<file path="config.mk">
export PLATFORM = ihp-sg13g2
export DESIGN_NAME = ts_sync_lock
export DESIGN_NICKNAME = d
export VERILOG_FILES = /design/src/rtl/ts_pkg.sv /design/src/rtl/ts_sync_lock.sv
export SDC_FILE = /design/constraint.sdc
export NUM_CORES = 1
export LEC_CHECK = 0
export BUFFER_PORTS_ARGS = -buffer_cell sg13g2_buf_2
export CAP_MARGIN = 20
export CELL_PAD_IN_SITES_DETAIL_PLACEMENT = 1
export CELL_PAD_IN_SITES_GLOBAL_PLACEMENT = 2
export CORE_UTILIZATION = 35
export CTS_CLUSTER_DIAMETER = 30
export DETAILED_ROUTE_END_ITERATION = 8
export PLACE_DENSITY_LB_ADDON = 0.05
export SLEW_MARGIN = 20
export SYNTH_ARGS = -nofsm -noshare
export SYNTH_HDL_FRONTEND = slang
export SYNTH_SLANG_ARGS = --single-unit
</file>
<file path="constraint.sdc">
create_clock -name wclk -period 1.2 [get_ports wclk]
set_input_delay 0.12 -clock wclk [delete_from_list [all_inputs] [get_ports wclk]]
set_output_delay 0.12 -clock wclk [all_outputs]
set_load 0.03 [all_outputs]
</file>
<file path="src/rtl/ts_pkg.sv">
// Shared definitions for the TS stream stages: sync byte, packet length, aligner states.
package ts_pkg;

  localparam logic [7:0]  SYNC_BYTE  = 8'h47;
  localparam int unsigned TS_PKT_LEN = 188;

  typedef enum logic [1:0] {
    ST_HUNT   = 2'd0,
    ST_VERIFY = 2'd1,
    ST_LOCK   = 2'd2
  } ts_state_e;

endpackage : ts_pkg

</file>
<file path="src/rtl/ts_sync_lock.sv">
// TS packet aligner: hunts for the sync byte, verifies it on the packet grid,
// then forwards aligned bytes with a start-of-packet marker until sync is lost.
module ts_sync_lock
  import ts_pkg::*;
#(
  parameter int unsigned DATA_WIDTH = 8,
  parameter int unsigned PKT_LEN    = TS_PKT_LEN,
  parameter int unsigned LOCK_CNT   = 3,
  parameter int unsigned UNLOCK_CNT = 2
) (
  input  logic                  wclk,
  input  logic                  rst_n,
  input  logic                  valid,
  input  logic [DATA_WIDTH-1:0] ts_data,
  output logic                  valid_out,
  output logic                  sop_out,
  output logic [DATA_WIDTH-1:0] ts_data_out,
  output logic                  locked,
  output logic [31:0]           pkt_cnt,
  output logic [15:0]           sync_loss_cnt
);

  localparam int unsigned POS_W  = (PKT_LEN > 1) ? $clog2(PKT_LEN) : 1;
  localparam int unsigned HIT_W  = $clog2(LOCK_CNT + 1);
  localparam int unsigned MISS_W = $clog2(UNLOCK_CNT + 1);

  localparam logic [POS_W-1:0]      POS_LAST  = POS_W'(PKT_LEN - 1);
  localparam logic [HIT_W-1:0]      HIT_GOAL  = HIT_W'(LOCK_CNT);
  localparam logic [MISS_W-1:0]     MISS_GOAL = MISS_W'(UNLOCK_CNT);
  localparam logic [DATA_WIDTH-1:0] SYNC_VAL  = DATA_WIDTH'(SYNC_BYTE);

  ts_state_e             state_q, state_d;
  logic [POS_W-1:0]      pos_q, pos_d;
  logic [HIT_W-1:0]      hits_q, hits_d;
  logic [MISS_W-1:0]     miss_q, miss_d;
  logic                  valid_out_q, valid_out_d;
  logic                  sop_out_q, sop_out_d;
  logic [DATA_WIDTH-1:0] data_out_q, data_out_d;
  logic                  locked_q, locked_d;
  logic [31:0]           pkt_cnt_q, pkt_cnt_d;
  logic [15:0]           loss_cnt_q, loss_cnt_d;

  logic                  is_sync;
  logic                  at_sync_pos;
  logic [POS_W-1:0]      pos_next;
  logic [HIT_W-1:0]      hits_inc;
  logic [MISS_W-1:0]     miss_inc;

  // Byte classification and counter increments shared by all states
  always_comb begin
    is_sync     = (ts_data == SYNC_VAL);
    at_sync_pos = (pos_q == '0);
    pos_next    = (pos_q == POS_LAST) ? '0 : pos_q + POS_W'(1);
    hits_inc    = hits_q + HIT_W'(1);
    miss_inc    = miss_q + MISS_W'(1);
  end

  // Next-state, counter and output-register logic; everything holds on idle cycles
  always_comb begin
    state_d     = state_q;
    pos_d       = pos_q;
    hits_d      = hits_q;
    miss_d      = miss_q;
    valid_out_d = 1'b0;
    sop_out_d   = 1'b0;
    data_out_d  = data_out_q;
    pkt_cnt_d   = pkt_cnt_q;
    loss_cnt_d  = loss_cnt_q;

    if (valid) begin
      unique case (state_q)
        ST_HUNT: begin
          if (is_sync) begin
            hits_d = HIT_W'(1);
            pos_d  = pos_next;
            if (HIT_W'(1) >= HIT_GOAL) begin
              // Degenerate single-hit lock: the sync byte itself opens the stream
              state_d     = ST_LOCK;
              miss_d      = '0;
              valid_out_d = 1'b1;
              sop_out_d   = 1'b1;
              data_out_d  = ts_data;
              pkt_cnt_d   = pkt_cnt_q + 32'd1;
            end else begin
              state_d = ST_VERIFY;
            end
          end
        end

        ST_VERIFY: begin
          pos_d = pos_next;
          if (at_sync_pos) begin
            if (is_sync) begin
              hits_d = hits_inc;
              if (hits_inc >= HIT_GOAL) begin
                state_d     = ST_LOCK;
                miss_d      = '0;
                valid_out_d = 1'b1;
                sop_out_d   = 1'b1;
                data_out_d  = ts_data;
                pkt_cnt_d   = pkt_cnt_q + 32'd1;
              end
            end else begin
              state_d = ST_HUNT;
              pos_d   = '0;
              hits_d  = '0;
            end
          end
        end

        ST_LOCK: begin
          pos_d       = pos_next;
          valid_out_d = 1'b1;
          data_out_d  = ts_data;
          if (at_sync_pos) begin
            if (is_sync) begin
              miss_d    = '0;
              sop_out_d = 1'b1;
              pkt_cnt_d = pkt_cnt_q + 32'd1;
            end else if (miss_inc >= MISS_GOAL) begin
              // Sync lost: drop this byte and restart alignment
              state_d     = ST_HUNT;
              pos_d       = '0;
              hits_d      = '0;
              miss_d      = '0;
              valid_out_d = 1'b0;
              data_out_d  = data_out_q;
              loss_cnt_d  = (loss_cnt_q != 16'hFFFF) ? loss_cnt_q + 16'd1 : loss_cnt_q;
            end else begin
              miss_d    = miss_inc;
              sop_out_d = 1'b1;
              pkt_cnt_d = pkt_cnt_q + 32'd1;
            end
          end
        end

        default: begin
          state_d = ST_HUNT;
          pos_d   = '0;
          hits_d  = '0;
          miss_d  = '0;
        end
      endcase
    end

    locked_d = (state_d == ST_LOCK);
  end

  // State, counters and registered outputs
  always_ff @(posedge wclk or negedge rst_n) begin
    if (!rst_n) begin
      state_q     <= ST_HUNT;
      pos_q       <= '0;
      hits_q      <= '0;
      miss_q      <= '0;
      valid_out_q <= 1'b0;
      sop_out_q   <= 1'b0;
      data_out_q  <= '0;
      locked_q    <= 1'b0;
      pkt_cnt_q   <= '0;
      loss_cnt_q  <= '0;
    end else begin
      state_q     <= state_d;
      pos_q       <= pos_d;
      hits_q      <= hits_d;
      miss_q      <= miss_d;
      valid_out_q <= valid_out_d;
      sop_out_q   <= sop_out_d;
      data_out_q  <= data_out_d;
      locked_q    <= locked_d;
      pkt_cnt_q   <= pkt_cnt_d;
      loss_cnt_q  <= loss_cnt_d;
    end
  end

  assign valid_out     = valid_out_q;
  assign sop_out       = sop_out_q;
  assign ts_data_out   = data_out_q;
  assign locked        = locked_q;
  assign pkt_cnt       = pkt_cnt_q;
  assign sync_loss_cnt = loss_cnt_q;

endmodule : ts_sync_lock

</file>
-- Word-level counts from Yosys, hierarchy flattened
Index checks and enable logic that the tools add are counted.
- divide/modulo/power cells: 0
- add/subtract/negate cells: 5
- bitwise gates (word level): 2
- mux-type cells: 56
- shift operators: 0
- reduce and logical (&&, ||, !) cells: 9
- equal/unequal tests: 15
- multiply operators: 0
- $lt $le $gt $ge: 2
- operator list (cell ; count):
    32-bit two-way mux ; 6
    8-bit two-way mux ; 13
    32-bit case mux with 2 select lines ; 1
    2-bit two-way mux ; 20
    32-bit by 1-bit adder with 32-bit output (second input constant) ; 1
    8-bit case mux with 3 select lines ; 1
    6-bit AND reduction ; 4
    2-bit case mux with 3 select lines ; 3
    16-bit by 1-bit adder with 16-bit output (second input constant) ; 1
    16-bit != test (second input constant) ; 1
    8-bit case mux with 2 select lines ; 1
    2-bit != test (second input constant) ; 7
    1-bit two-way mux ; 9
    8-bit by 1-bit adder with 8-bit output (second input constant) ; 1
    8-bit by 7-bit == test with 1-bit output (second input constant) ; 1
    8-bit == test (second input constant) ; 1
    8-bit zero test ; 1
    7-bit AND reduction ; 1
    2-bit by 1-bit adder with 2-bit output (second input constant) ; 2
    2-bit == test (second input constant) ; 2
    2-bit >= comparator (second input constant) ; 2
    4-bit != test (second input constant) ; 1
    1-bit case mux with 2 select lines ; 2
    3-bit != test (second input constant) ; 1
    other kinds (5) ; 6
- memories: 0
- word-level logic and storage cells: 99
- memory bits (read-only): 0
- latch bits: 0
- output and inout port bits: 59
- RAM bits: 0
- input bits: 11
- register bits after elaboration: 73

-- Logic depth before layout (Yosys ltp)
Gate-level depths: netlist of the first run.
- depth in word-level cells: 8
- mapped depth: 8
- mapped depth without buffers: 5

-- Worst setup path after synthesis of the first run
Ideal clock, no wire load.
- kind: register to register
- from: reg pkt_cnt_q[5], in the netlist pkt_cnt[5]
- to: reg pkt_cnt_q[27], in the netlist pkt_cnt[27]
- clock period less this slack: 1389 ps
- required time: 1074 ps
- library setup time: 126 ps
- path slack: -189 ps
- cell stages (with the launch flop): 7
- buffers on the path: 1
- data arrival time: 1262 ps
- cell sequence: dfrbpq_1 > and4_1 > nand4_1 > or4_1 > buf_2 > nor4_2 > xor2_1
- word-level cells in the longest chain between the ends: 5
- elaborated cells on any way between the ends: 8
- those cells by class: 1 x add/sub; 7 x mux
- ends and longest elaborated chain (item ; line ; text):
    start: declaration ; ts_sync_lock.sv:40 ; logic [31:0] pkt_cnt_q, pkt_cnt_d;
    start signal: assignment ; ts_sync_lock.sv:171 ; pkt_cnt_q <= pkt_cnt_d;
    32-bit by 1-bit adder with 32-bit output * ; ts_sync_lock.sv:101, ts_sync_lock.sv:119, ts_sync_lock.sv:132 ;
    32-bit two-way mux, on equally long branches ; ts_sync_lock.sv:120, ts_sync_lock.sv:95 ;
    32-bit two-way mux, on equally long branches ; ts_sync_lock.sv:116, ts_sync_lock.sv:93 ;
    32-bit two-way mux, on equally long branches ; ts_sync_lock.sv:115, ts_sync_lock.sv:92 ;
    32-bit case mux with 2 select lines * ; ts_sync_lock.sv:71 ; unique case (state_q)
Mark *: on every way between the ends. The rest lies on a longest branch, timed or not. The select of a mux whose other input is x is not followed.
A chain may end at the register's enable or synchronous reset.

-- Final worst setup path of the first run
- from: reg pos_q[0]
- to: reg data_out_q[6], in the netlist ts_data_out[6]
- word-level cells in the longest chain between the ends: 3
- elaborated cells on any way between the ends: 6
- those cells by class: 2 x eq/ne; 2 x mux; 2 x reduce/logical
- ends and longest elaborated chain (item ; line ; text):
    start: declaration ; ts_sync_lock.sv:33 ; logic [POS_W-1:0] pos_q, pos_d;
    start signal: assignment ; ts_sync_lock.sv:164 ; pos_q <= pos_d;
    8-bit zero test * ; ts_sync_lock.sv:52 ; at_sync_pos = (pos_q == '0);
    4-bit != test (no line), or another cell as far along ; -- ;
    6-bit AND reduction (no line) / 8-bit case mux with 2 select lines (equally long branches) ; -- ;
    end signal: assignment ; ts_sync_lock.sv:169 ; data_out_q <= data_out_d;
    end: declaration ; ts_sync_lock.sv:38 ; logic [DATA_WIDTH-1:0] data_out_q, data_out_d;
Mark *: on every way between the ends. The rest lies on a longest branch, timed or not.

==> key figures, run 1 <==
Critical path
  • CP cell instances: or4_1 -> buf_1 -> nor2_2 -> a21oi_2 -> o21ai_1 -> buf_4 -> mux2_1
  • Slowest stage cell on the critical path: or4_1
  • Worst Setup End Kind: flop
  • CP max stage delay: between 200 and 300 ps
  • Crit-path max FO: 8
  • Family with the most delay on the worst path: simple AND/OR/NAND/NOR gates
  • Worst EP required: 1370 ps
  • Worst setup SP type: flop
  • WS Path Type: reg -> reg
  • CP Data Arrival Time: about 1500 ps
  • Critical Path Stages: 7
  • CP bufs+invs: 2
  • Worst R2R Path Depth: 7

Die
  • I/O pins: 70
  • Core ar.: between 15000 and 20000 um2
  • Tapcells: 0
  • Initial Util: between 30% and 40%
  • Die X: between 150 and 200 um
  • Rows: 36
  • Chip height: roughly 170 um
  • Die area: just over 30000 um2

Placed design
  • I/O Buffers: between 60 and 70
  • Post-DP HPWL: ~12 mm
  • RePlAce Congestion: about 0.5

Global routing
  • GRT Total Usage: around 7.1%
  • Vias in the first global route: about 3700
  • Initial antenna violation count: 0
  • Overflow after GRT: 0
  • Largest net degree at the start of global routing: 17
  • First-pass GRT wire length: 25.1 mm

Yosys
  • Syn Area/Cell: 19.1 um2
  • Warnings, synthesis: 1
  • Mapped Nets: 366
  • Ranking of synthesized cells by area: dfrbpq_1, xor2_1, nor4_2, xnor2_1, nand2_1
  • Count leader, synth: dfrbpq_1
  • Cell type with the largest total area after synthesis: dfrbpq_1
  • Syn Std Cell Area: a little under 7000 um2
  • Synth Flop Type: dfrbpq_1
  • Number of library cell types mapped by synthesis: 32
  • Top cell type's share of synthesized area: approximately half
  • FF+latch count, synth: a little over 70
  • Commonest cells post-synth: dfrbpq_1, nand2_1, xor2_1
  • Sequential share of the synthesized area: 52.0%
  • Synth Instances: between 300 and 400

CTS
  • TritonCTS clock tree: done
  • Clock Tree Buf Depth: 2
  • H-tree levels: 4
  • Worst-path clk slew: around 30 ps
  • Clock insertion delay at the later pin of the skew report: a little under 300 ps
  • Clock Sinks: approximately 70
  • Root buf cell: buf_8
  • CTS Hold Bufs: 0
  • CTS Buf Count: 17

Route
  • Via density: 5.60
  • Metal4 WL post-DR: roughly 95 um
  • Vias: between 3000 and 4000
  • Final WL: about 16 mm
  • ANT nets after route: 0
  • Drt first pass iters: 4
  • # DRC: 0
  • WL/cell: between 20 and 30 um
  • DRC violation total after the first TritonRoute iteration: roughly 160
  • Routed length on Metal2: between 9 and 10 mm
  • DR WL Metal3: 6.51 mm

Power and ir drop
  • Total net switching power: roughly 2 mW
  • Pwr Total: around 8.6 mW
  • Max VDD drop: approximately 10000 uV
  • Design internal power: around 6.6 mW
  • Leak: roughly 580 nW
  • Net Sw Frac: 23.2%
  • Share of total power in the clock network: 34.0%
  • Power per Cell Area: a little under 900 nW/um2
  • Part of the power in registers: between 40% and 50%
  • Comb pwr share: about a fifth

Cells and area
  • Nets: 608
  • Share of cells above drive strength 1: between 30% and 40%
  • Area Overhead vs Synth: 46.5%
  • Antenna cells: 0

Timing
  • Max-fanout violation count: 1
  • Min Clock Period, post-route: approximately 1300 ps
  • Final WS setup: -145 ps
  • Hold_ws: approximately 42 ps
  • RSZ-0062 raised after global routing: true
  • Fin. Hold Viols: 0
  • Setup Viol. Count Final: 56
  • Period utilization: 112%
  • Worst-margin pin slew: roughly 220 ps
  • Worst Skew: 3.97 ps
  • FMAX: around 0.74 GHz
  • Pins over their slew limit: 0
  • Relative slew slack: ~91%

Min path
  • Hold Crit Class: in -> reg
  • Hold Crit Depth: 2

Outcome
  • Failing checks: max-fanout violations, negative setup slack
  • Status: finished, violations left

Job
  • Max-cap violations: 0
==> timing repair <==
action                                  in CTS  in global routing
endpoints found under the setup margin      57                 70
resized for setup                           35                 28
pin swaps                                   45                 41
setup buffers                               12                 15
==> kinds of logic (layout without fill, tap and decap cells) <==
| group | count (synthesis) | count (layout) | share of synthesized area [%] |
|---|---|---|---|
| simple gates | 160 | 160 | 26.4 |
| xor+xnor | 47 | 47 | 10.0 |
| buf+inv | 31 | 286 | 3.74 |
| compound gates | 34 | 34 | 4.89 |
| flops | 72 | 72 | 52.0 |
| mux | 11 | 11 | 2.94 |
==> layer usage <==
| layer | up-vias | GRT usage, % | part of all wire [%] |
|---|---|---|---|
| Metal5 | - | 0 | 0 |
| Metal2 | 1557 | 18.9 | 58 |
| Metal4 | 0 | 0 | 0.61 |
| Metal1 | 1842 | - | - |
| Metal3 | 16 | 10.6 | 42 |
==> power groups by stage <==
stage | Sequential [mW] | Clock, mW | Combinational, mW
3_3_place_gp | 3.89 | 0 | 1.55
4_1_cts | 3.88 | 2.98 | 1.72
3_5_place_dp | 3.89 | 0 | 1.58
2_1_floorplan | 4.13 | 0 | 0.640
5_1_grt | 3.90 | 3.09 | 1.99
6_report | 3.87 | 2.93 | 1.82
==> registers in the layout (all words and copies together) (netlist names) <==
signal	count
pkt_cnt	32
sync_loss_cnt	16
pos_q	8
ts_data_out	8
hits_q	2
state_q	2
locked	1
miss_q	1
sop_out	1
valid_out	1
==> metrics by stage <==
step | cells | area, um2 | setup slack, ps | setup TNS [ps] | utilization [%]
5_1_grt | 610 | 9940 | -263 | -10320 | 52.7
3_5_place_dp | 558 | 8600 | -215 | -8250 | 45.5
4_1_cts | 602 | 9750 | -115 | -3540 | 51.6
2_1_floorplan | 355 | 6910 | -52.9 | -303 | -
3_3_place_gp | 558 | 8600 | -237 | -8840 | 45.5
6_report | 610 | 9940 | -145 | -4310 | 52.7
==> placed cells by master (no fill, tap or decap), drive strengths merged, types with 6 or more instances in the layout <==
cell type  instances
a21oi             11
and2               6
and4               7
buf              261
dfrbpq            72
inv               25
mux2              11
nand2             29
nand3             20
nand4             16
nor2              10
nor3              15
nor4              29
o21ai             17
or4                8
xnor2             18
xor2              29
==> worst reg2reg max path, stage delays in order, from the launching register on <==
cell and delay (ps):
dfrbpq_2 190, or4_1 250, buf_1 100, nor2_2 80
a21oi_2 90, o21ai_1 170, buf_4 180, mux2_1 170
==> area by class of cell <==
class	instances	area, um2
Clock inverter	8	43.5
Fill cell	1238	8930
Multi-Input combinational cell	252	3250
Inverter	17	94.3
Sequential cell	72	3570
Timing Repair Buffer	237	2190
Clock buffer	24	800
==> worst paths after layout <==
check / from / end / slack [ps]
min reg2reg: pkt_cnt[31]$_DFFE_PN0P_ / pkt_cnt[31]$_DFFE_PN0P_ / 280
min: ts_data[2] / ts_data_out[2]$_DFFE_PN0P_ / 40
min in group asynchronous: rst_n / pos_q[7]$_DFFE_PN0P_ / 90
max in group asynchronous: rst_n / pkt_cnt[7]$_DFFE_PN0P_ / 760
max: pos_q[0]$_DFFE_PN0P_ / ts_data_out[6]$_DFFE_PN0P_ / -140
max reg2reg: pos_q[0]$_DFFE_PN0P_ / ts_data_out[6]$_DFFE_PN0P_ / -140
No activity file was read; power rests on OpenSTA's default activity.
==> run 2, diff against run 1 <==
- TNS_END_PERCENT: default -> 10
==> key figures, run 2 (same netlist as run 1, synthesis figures left out) <==
Die
  • Core ar.: 18900 um2 (unchanged)
  • Die X: 174 um (unchanged)
  • Initial Util: 36.0% (unchanged)
  • Rows: 36 (unchanged)
  • Tapcells: 0 (unchanged)
  • Chip height: 174 um (unchanged)
  • Die area: 30400 um2 (unchanged)
  • I/O pins: 70 (unchanged)

Critical path
  • Flop-to-flop setup slack: -150 ps (about the same)
  • CP cell instances: or4_1 -> o21ai_1 -> a22oi_1 -> buf_4 -> buf_8 -> nor4_2 -> xor2_1
  • Worst Setup End Kind: flop
  • Worst EP required: 1370 ps (about the same)
  • Slowest stage cell on the critical path: or4_1
  • Worst setup SP type: flop
  • FF-to-FF Start: pos_q[3]$_DFFE_PN0P_
  • CP Data Arrival Time: 1520 ps (about the same)
  • RR Endpoint: pkt_cnt[22]$_DFFE_PN0P_
  • Worst R2R Path Depth: 7 (unchanged)
  • CP max stage delay: 240 ps (about the same)
  • WS Path Type: reg -> reg
  • Crit-path max FO: 8 (unchanged)

Cells and area
  • Max FFs per register: 32 (unchanged)
  • Antenna cells: 0 (unchanged)
  • Area Overhead vs Synth: 43.2%
  • Most frequent cells in the layout: buf_1, buf_2, dfrbpq_1
  • Share of cells above drive strength 1: 31.9% (-3.0 points)
  • Commonest non-fill, non-tap cell in the layout: buf_1
  • Non-filler cells, final: 592 (-3.0%)
  • Nets: 590 (-3.0%)

Timing
  • Hold_ws: 98.4 ps (+56.6 ps)
  • FMAX: 0.738 GHz (-0.69%)
  • RSZ-0062 raised after global routing: true
  • Worst-margin pin slew: 217 ps (+0.327 ps)
  • Pins over their slew limit: 0 (unchanged)
  • Setup Viol. Count Final: 50 (-11%)
  • Min Clock Period, post-route: 1350 ps (+9.40 ps)
  • Final WS setup: -154 ps (-9.40 ps)
  • Fin. Hold Viols: 0 (unchanged)
  • Worst Skew: 8.30 ps (+4.32 ps)
  • Period utilization: 113% (+0.78 points)
  • Relative slew slack: 91.4% (about the same)
  • Max-fanout violation count: 1 (unchanged)

CTS
  • H-tree levels: 4 (unchanged)
  • Worst-path clk slew: 30 ps (about the same)
  • TritonCTS clock tree: done
  • Clock Sinks: 72 (unchanged)
  • Root buf cell: buf_8
  • CTS Buf Count: 17 (unchanged)
  • CTS Hold Bufs: 0 (unchanged)
  • Clock Tree Buf Depth: 2 (unchanged)
  • Clock insertion delay at the later pin of the skew report: 290 ps (about the same)

Route
  • # DRC: 0 (unchanged)
  • DRC violation total after the first TritonRoute iteration: 75 (-52%)
  • Vias: 3349 (-1.9%)
  • ANT nets after route: 0 (unchanged)
  • Drt first pass iters: 4 (unchanged)
  • WL/cell: 26.5 um (+3.1%)
  • Via density: 5.66 (+1.0%)
  • Final WL: 15.7 mm (about the same)

Global routing
  • GRT Total Usage: 7.01% (-0.13 points)
  • Overflow after GRT: 0 (unchanged)
  • Initial antenna violation count: 0 (unchanged)
  • First-pass GRT wire length: 24.5 mm (-2.2%)
  • Largest net degree at the start of global routing: 17 (unchanged)
  • Vias in the first global route: 3708 (-0.75%)

Placed design
  • I/O Buffers: 69 (unchanged)
  • Inst Count DP: 549 (-1.6%)
  • RePlAce Congestion: 0.497 (-0.50%)
  • Setup slack at placement: -221 ps (-6.56 ps)
  • Post-DP HPWL: 11.9 mm (-1.6%)

Min path
  • Hold Crit Depth: 3 (+1)
  • Worst hold endpoint: ts_data_out[2]$_DFFE_PN0P_
  • Hold Crit Class: in -> reg
  • Hold Path Origin: ts_data[2]

Power and ir drop
  • Comb pwr share: 20.3% (-0.8 points)
  • Part of the power in registers: 45.1% (+0.2 points)
  • Net Sw Frac: 23.4% (+0.15 points)
  • Max VDD drop: 14600 uV (+46%)
  • Leak: 586 nW (+1.8%)
  • Power per Cell Area: 881 nW/um2 (+1.7%)
  • Total net switching power: 2.00 mW (about the same)
  • Design internal power: 6.56 mW (-0.79%)
  • Share of total power in the clock network: 34.5% (+0.5 points)
  • Pwr Total: 8.57 mW (-0.61%)

Job
  • Max-cap violations: 0 (unchanged)

Outcome
  • Status: finished, violations left
  • Failing checks: max-fanout violations, negative setup slack
[run 2: cell count changes in the layout (fill, tap and decap cells not counted), sizes merged]
cell  delta
buf     -18
[run 2: worst max path at each step]
stage	startpoint	end	slack, ps	cells past startpoint
after floorplan	pos_q[3]$_DFFE_PN0P_	pkt_cnt[23]$_DFFE_PN0P_	-60	7
after detailed placement	ts_data[0]	pkt_cnt[8]$_DFFE_PN0P_	-220	9
after global placement	ts_data[0]	pkt_cnt[2]$_DFFE_PN0P_	-200	9
after CTS	pos_q[1]$_DFFE_PN0P_	pkt_cnt[22]$_DFFE_PN0P_	-140	7
final	pos_q[3]$_DFFE_PN0P_	pkt_cnt[22]$_DFFE_PN0P_	-150	7
after global routing	pos_q[1]$_DFFE_PN0P_	pkt_cnt[22]$_DFFE_PN0P_	-250	7
[run 2: critical path, delay by kind of cell (launching register included)]
| kind | cells | cell delay [ps] |
|---|---|---|
| xor gates and xnor gates | 1 | 130 |
| buffers and inverters | 2 | 240 |
| DFF | 1 | 190 |
| and+or+nand+nor | 2 | 410 |
| AOI/OAI and AO/OA | 2 | 260 |
[run 2: power groups by stage]
stage	combinational (mW)	sequential, mW	clock, mW
after global placement	1.56	3.87	0
after CTS	1.64	3.86	3.01
after detailed placement	1.59	3.89	0
final	1.74	3.87	2.96
after global routing	1.90	3.90	3.10
after floorplan	0.617	4.12	0
[run 2: area by class of cell]
| cell class | instances | area [um2] |
|---|---|---|
| fillers | 1250 | 9160 |
| clock inverters | 8 | 43.5 |
| clock buffers | 24 | 800 |
| multi-input cells | 252 | 3200 |
| flip-flops and latches | 72 | 3550 |
| repair buffers | 219 | 2040 |
| inverters | 17 | 94.3 |
[run 2: layer usage]
metal	GRT usage, %	up-vias	share of wire [%]	wire [um]
Metal1	-	1799	-	-
Metal2	18.0	1536	56	8790
Metal3	10.9	14	43	6790
Metal4	0	0	0.56	87
Metal5	0	-	0	0
[run 2: what timing repair did]
action                                  in CTS  in global routing
setup buffers                                1                 12
resized for setup                           12                 35
pin swaps                                    8                 28
endpoints found under the setup margin      57                 69
[run 2: per-stage QoR]
step | util (%) | cell area (um2) | TNS (ps)
4_1_cts | 50.3 | 9490 | -4680
3_5_place_dp | 45.3 | 8550 | -9110
5_1_grt | 51.5 | 9720 | -9310
2_1_floorplan | - | 6840 | -1810
3_3_place_gp | 45.3 | 8550 | -8120
6_report | 51.5 | 9720 | -3900
==> run 3, diff against run 2 <==
- BUFFER_PORTS_ARGS: -buffer_cell sg13g2_buf_2 -> -buffer_cell sg13g2_buf_4
==> key figures, run 3 (same netlist as run 1, synthesis figures left out) <==
Cells and area
  • Area Overhead vs Synth: 47.4%
  • Final core occ: 53.0% (+1.5 points)
  • Fillcell total: 1235 (-1.2%)
  • Area of the multi-input gates: 3170 um2 (-0.91%)
  • Nets: 591 (+0.17%)
  • Non-filler cells, final: 593 (+0.17%)
  • Commonest non-fill, non-tap cell in the layout: buf_1
  • Share of cells above drive strength 1: 29.3% (-2.6 points)
  • Antenna cells: 0 (unchanged)
  • Most frequent cells in the layout: buf_1, buf_4, dfrbpq_1
  • Max FFs per register: 32 (unchanged)
  • Reg area: 3540 um2 (-0.15%)

Power and ir drop
  • Leak: 575 nW (-1.8%)
  • Power per Cell Area: 860 nW/um2 (-2.5%)
  • Max VDD drop: 12200 uV (-16%)
  • Pwr Total: 8.60 mW (+0.41%)

Die
  • Rows: 36 (unchanged)
  • Chip height: 174 um (unchanged)
  • Die X: 174 um (unchanged)
  • Core ar.: 18900 um2 (unchanged)
  • Initial Util: 36.0% (unchanged)
  • Die area: 30400 um2 (unchanged)
  • Tapcells: 0 (unchanged)
  • I/O pins: 70 (unchanged)

Global routing
  • Initial antenna violation count: 0 (unchanged)
  • Largest net degree at the start of global routing: 17 (unchanged)
  • First-pass GRT wire length: 25.3 mm (+3.1%)
  • Vias in the first global route: 3836 (+3.5%)
  • Overflow after GRT: 0 (unchanged)
  • GRT Total Usage: 7.32% (+0.30 points)

Timing
  • Max-fanout violation count: 1 (unchanged)
  • Worst Skew: 6.25 ps (-2.05 ps)
  • Setup Viol. Count Final: 47 (-6.0%)
  • Setup_tns: -4660 ps (-761 ps)
  • Period utilization: 114% (+0.80 points)
  • Final WS setup: -164 ps (-9.66 ps)
  • Pins over their slew limit: 0 (unchanged)
  • FMAX: 0.733 GHz (-0.71%)
  • RSZ-0062 raised after global routing: true
  • Worst-margin pin slew: 243 ps (+26.2 ps)
  • Min Clock Period, post-route: 1360 ps (+9.66 ps)
  • Fin. Hold Viols: 0 (unchanged)
  • Relative slew slack: 90.3% (-1.0 points)

Placed design
  • I/O Buffers: 69 (unchanged)
  • Setup slack at placement: -232 ps (-10.5 ps)
  • RePlAce Congestion: 0.498 (+0.16%)
  • Post-DP HPWL: 12.2 mm (+2.0%)
  • Inst Count DP: 557 (+1.5%)

Route
  • WL/cell: 26.2 um (-1.2%)
  • Via density: 5.60 (-0.94%)
  • Drt first pass iters: 4 (unchanged)
  • Vias: 3323 (-0.78%)
  • # DRC: 0 (unchanged)
  • ANT nets after route: 0 (unchanged)
  • Final WL: 15.5 mm (-1.0%)
  • DRC violation total after the first TritonRoute iteration: 96 (+28%)

Critical path
  • Worst Setup End Kind: flop
  • Worst EP required: 1370 ps (about the same)
  • Worst setup SP type: flop
  • WS Path Type: reg -> reg
  • Crit-path max FO: 7 (-1)
  • CP Data Arrival Time: 1540 ps (+20 ps)

CTS
  • TritonCTS clock tree: done
  • CTS Buf Count: 17 (unchanged)
  • Clock insertion delay at the later pin of the skew report: 300 ps (about the same)
  • Clock Tree Buf Depth: 2 (unchanged)
  • CTS Hold Bufs: 0 (unchanged)
  • Root buf cell: buf_8
  • H-tree levels: 4 (unchanged)
  • Clock Sinks: 72 (unchanged)
  • Worst-path clk slew: 30 ps (about the same)

Outcome
  • Status: finished, violations left
  • Failing checks: max-fanout violations, negative setup slack

Job
  • Max-cap violations: 0 (unchanged)

Min path
  • Hold Crit Class: in -> async
-- run 3: power breakdown --
part / internal (mW) / total, mW / switching, mW
Combinational: 0.801 / 1.76 / 0.960
Sequential: 3.73 / 3.88 / 0.151
Clock: 2.08 / 2.96 / 0.884
-- run 3: worst paths after layout --
kind	from	end	slack, ps	cells past startpoint
min in group wclk	ts_data[2]	ts_data_out[2]$_DFFE_PN0P_	90	3
worst max register to register	pos_q[5]$_DFFE_PN0P_	pkt_cnt[10]$_DFFE_PN0P_	-160	7
worst max-delay path	pos_q[5]$_DFFE_PN0P_	pkt_cnt[10]$_DFFE_PN0P_	-160	7
max in group asynchronous	rst_n	sync_loss_cnt[10]$_DFFE_PN0P_	730	3
worst min-delay path	rst_n	pos_q[4]$_DFFE_PN0P_	30	1
worst min register to register	miss_q[0]$_DFFE_PN0P_	miss_q[0]$_DFFE_PN0P_	300	2
-- run 3: what timing repair did --
item / CTS / global route
hold endpoints to repair: 0 / 0
pin swaps: 30 / 25
resized for setup: 21 / 16
setup endpoints to repair: 60 / 71
setup buffers: 4 / 0
-- run 3: area by class of cell --
class                           count  share of cell area [%]
Clock buffer                       24                    7.99
Clock inverter                      8                   0.435
Inverter                           17                   0.925
Multi-Input combinational cell    252                    31.6
Sequential cell                    72                    35.4
Timing Repair Buffer              220                    23.6
-- run 3: per-layer routing --
layer / track usage [%] / vias up / wire length, um
Metal5: 0 / - / 0
Metal4: 0 / 0 / 89
Metal3: 11.3 / 10 / 6730
Metal2: 18.8 / 1501 / 8690
Metal1: - / 1812 / -
-- run 3: worst max-delay path, stage by stage, from the launching register on --
cell	delay, ps
dfrbpq_2	190
or4_1	250
o21ai_1	150
a22oi_1	150
buf_8	130
buf_2	100
nor4_2	150
xor2_1	120
-- run 3: through the flow --
stage | area [um2] | hold slack [ps]
2_1_floorplan | 6840 | 217
3_3_place_gp | 8910 | 287
3_5_place_dp | 8910 | 291
4_1_cts | 9930 | 22.8
5_1_grt | 10000 | 12.7
6_report | 10000 | 31.1
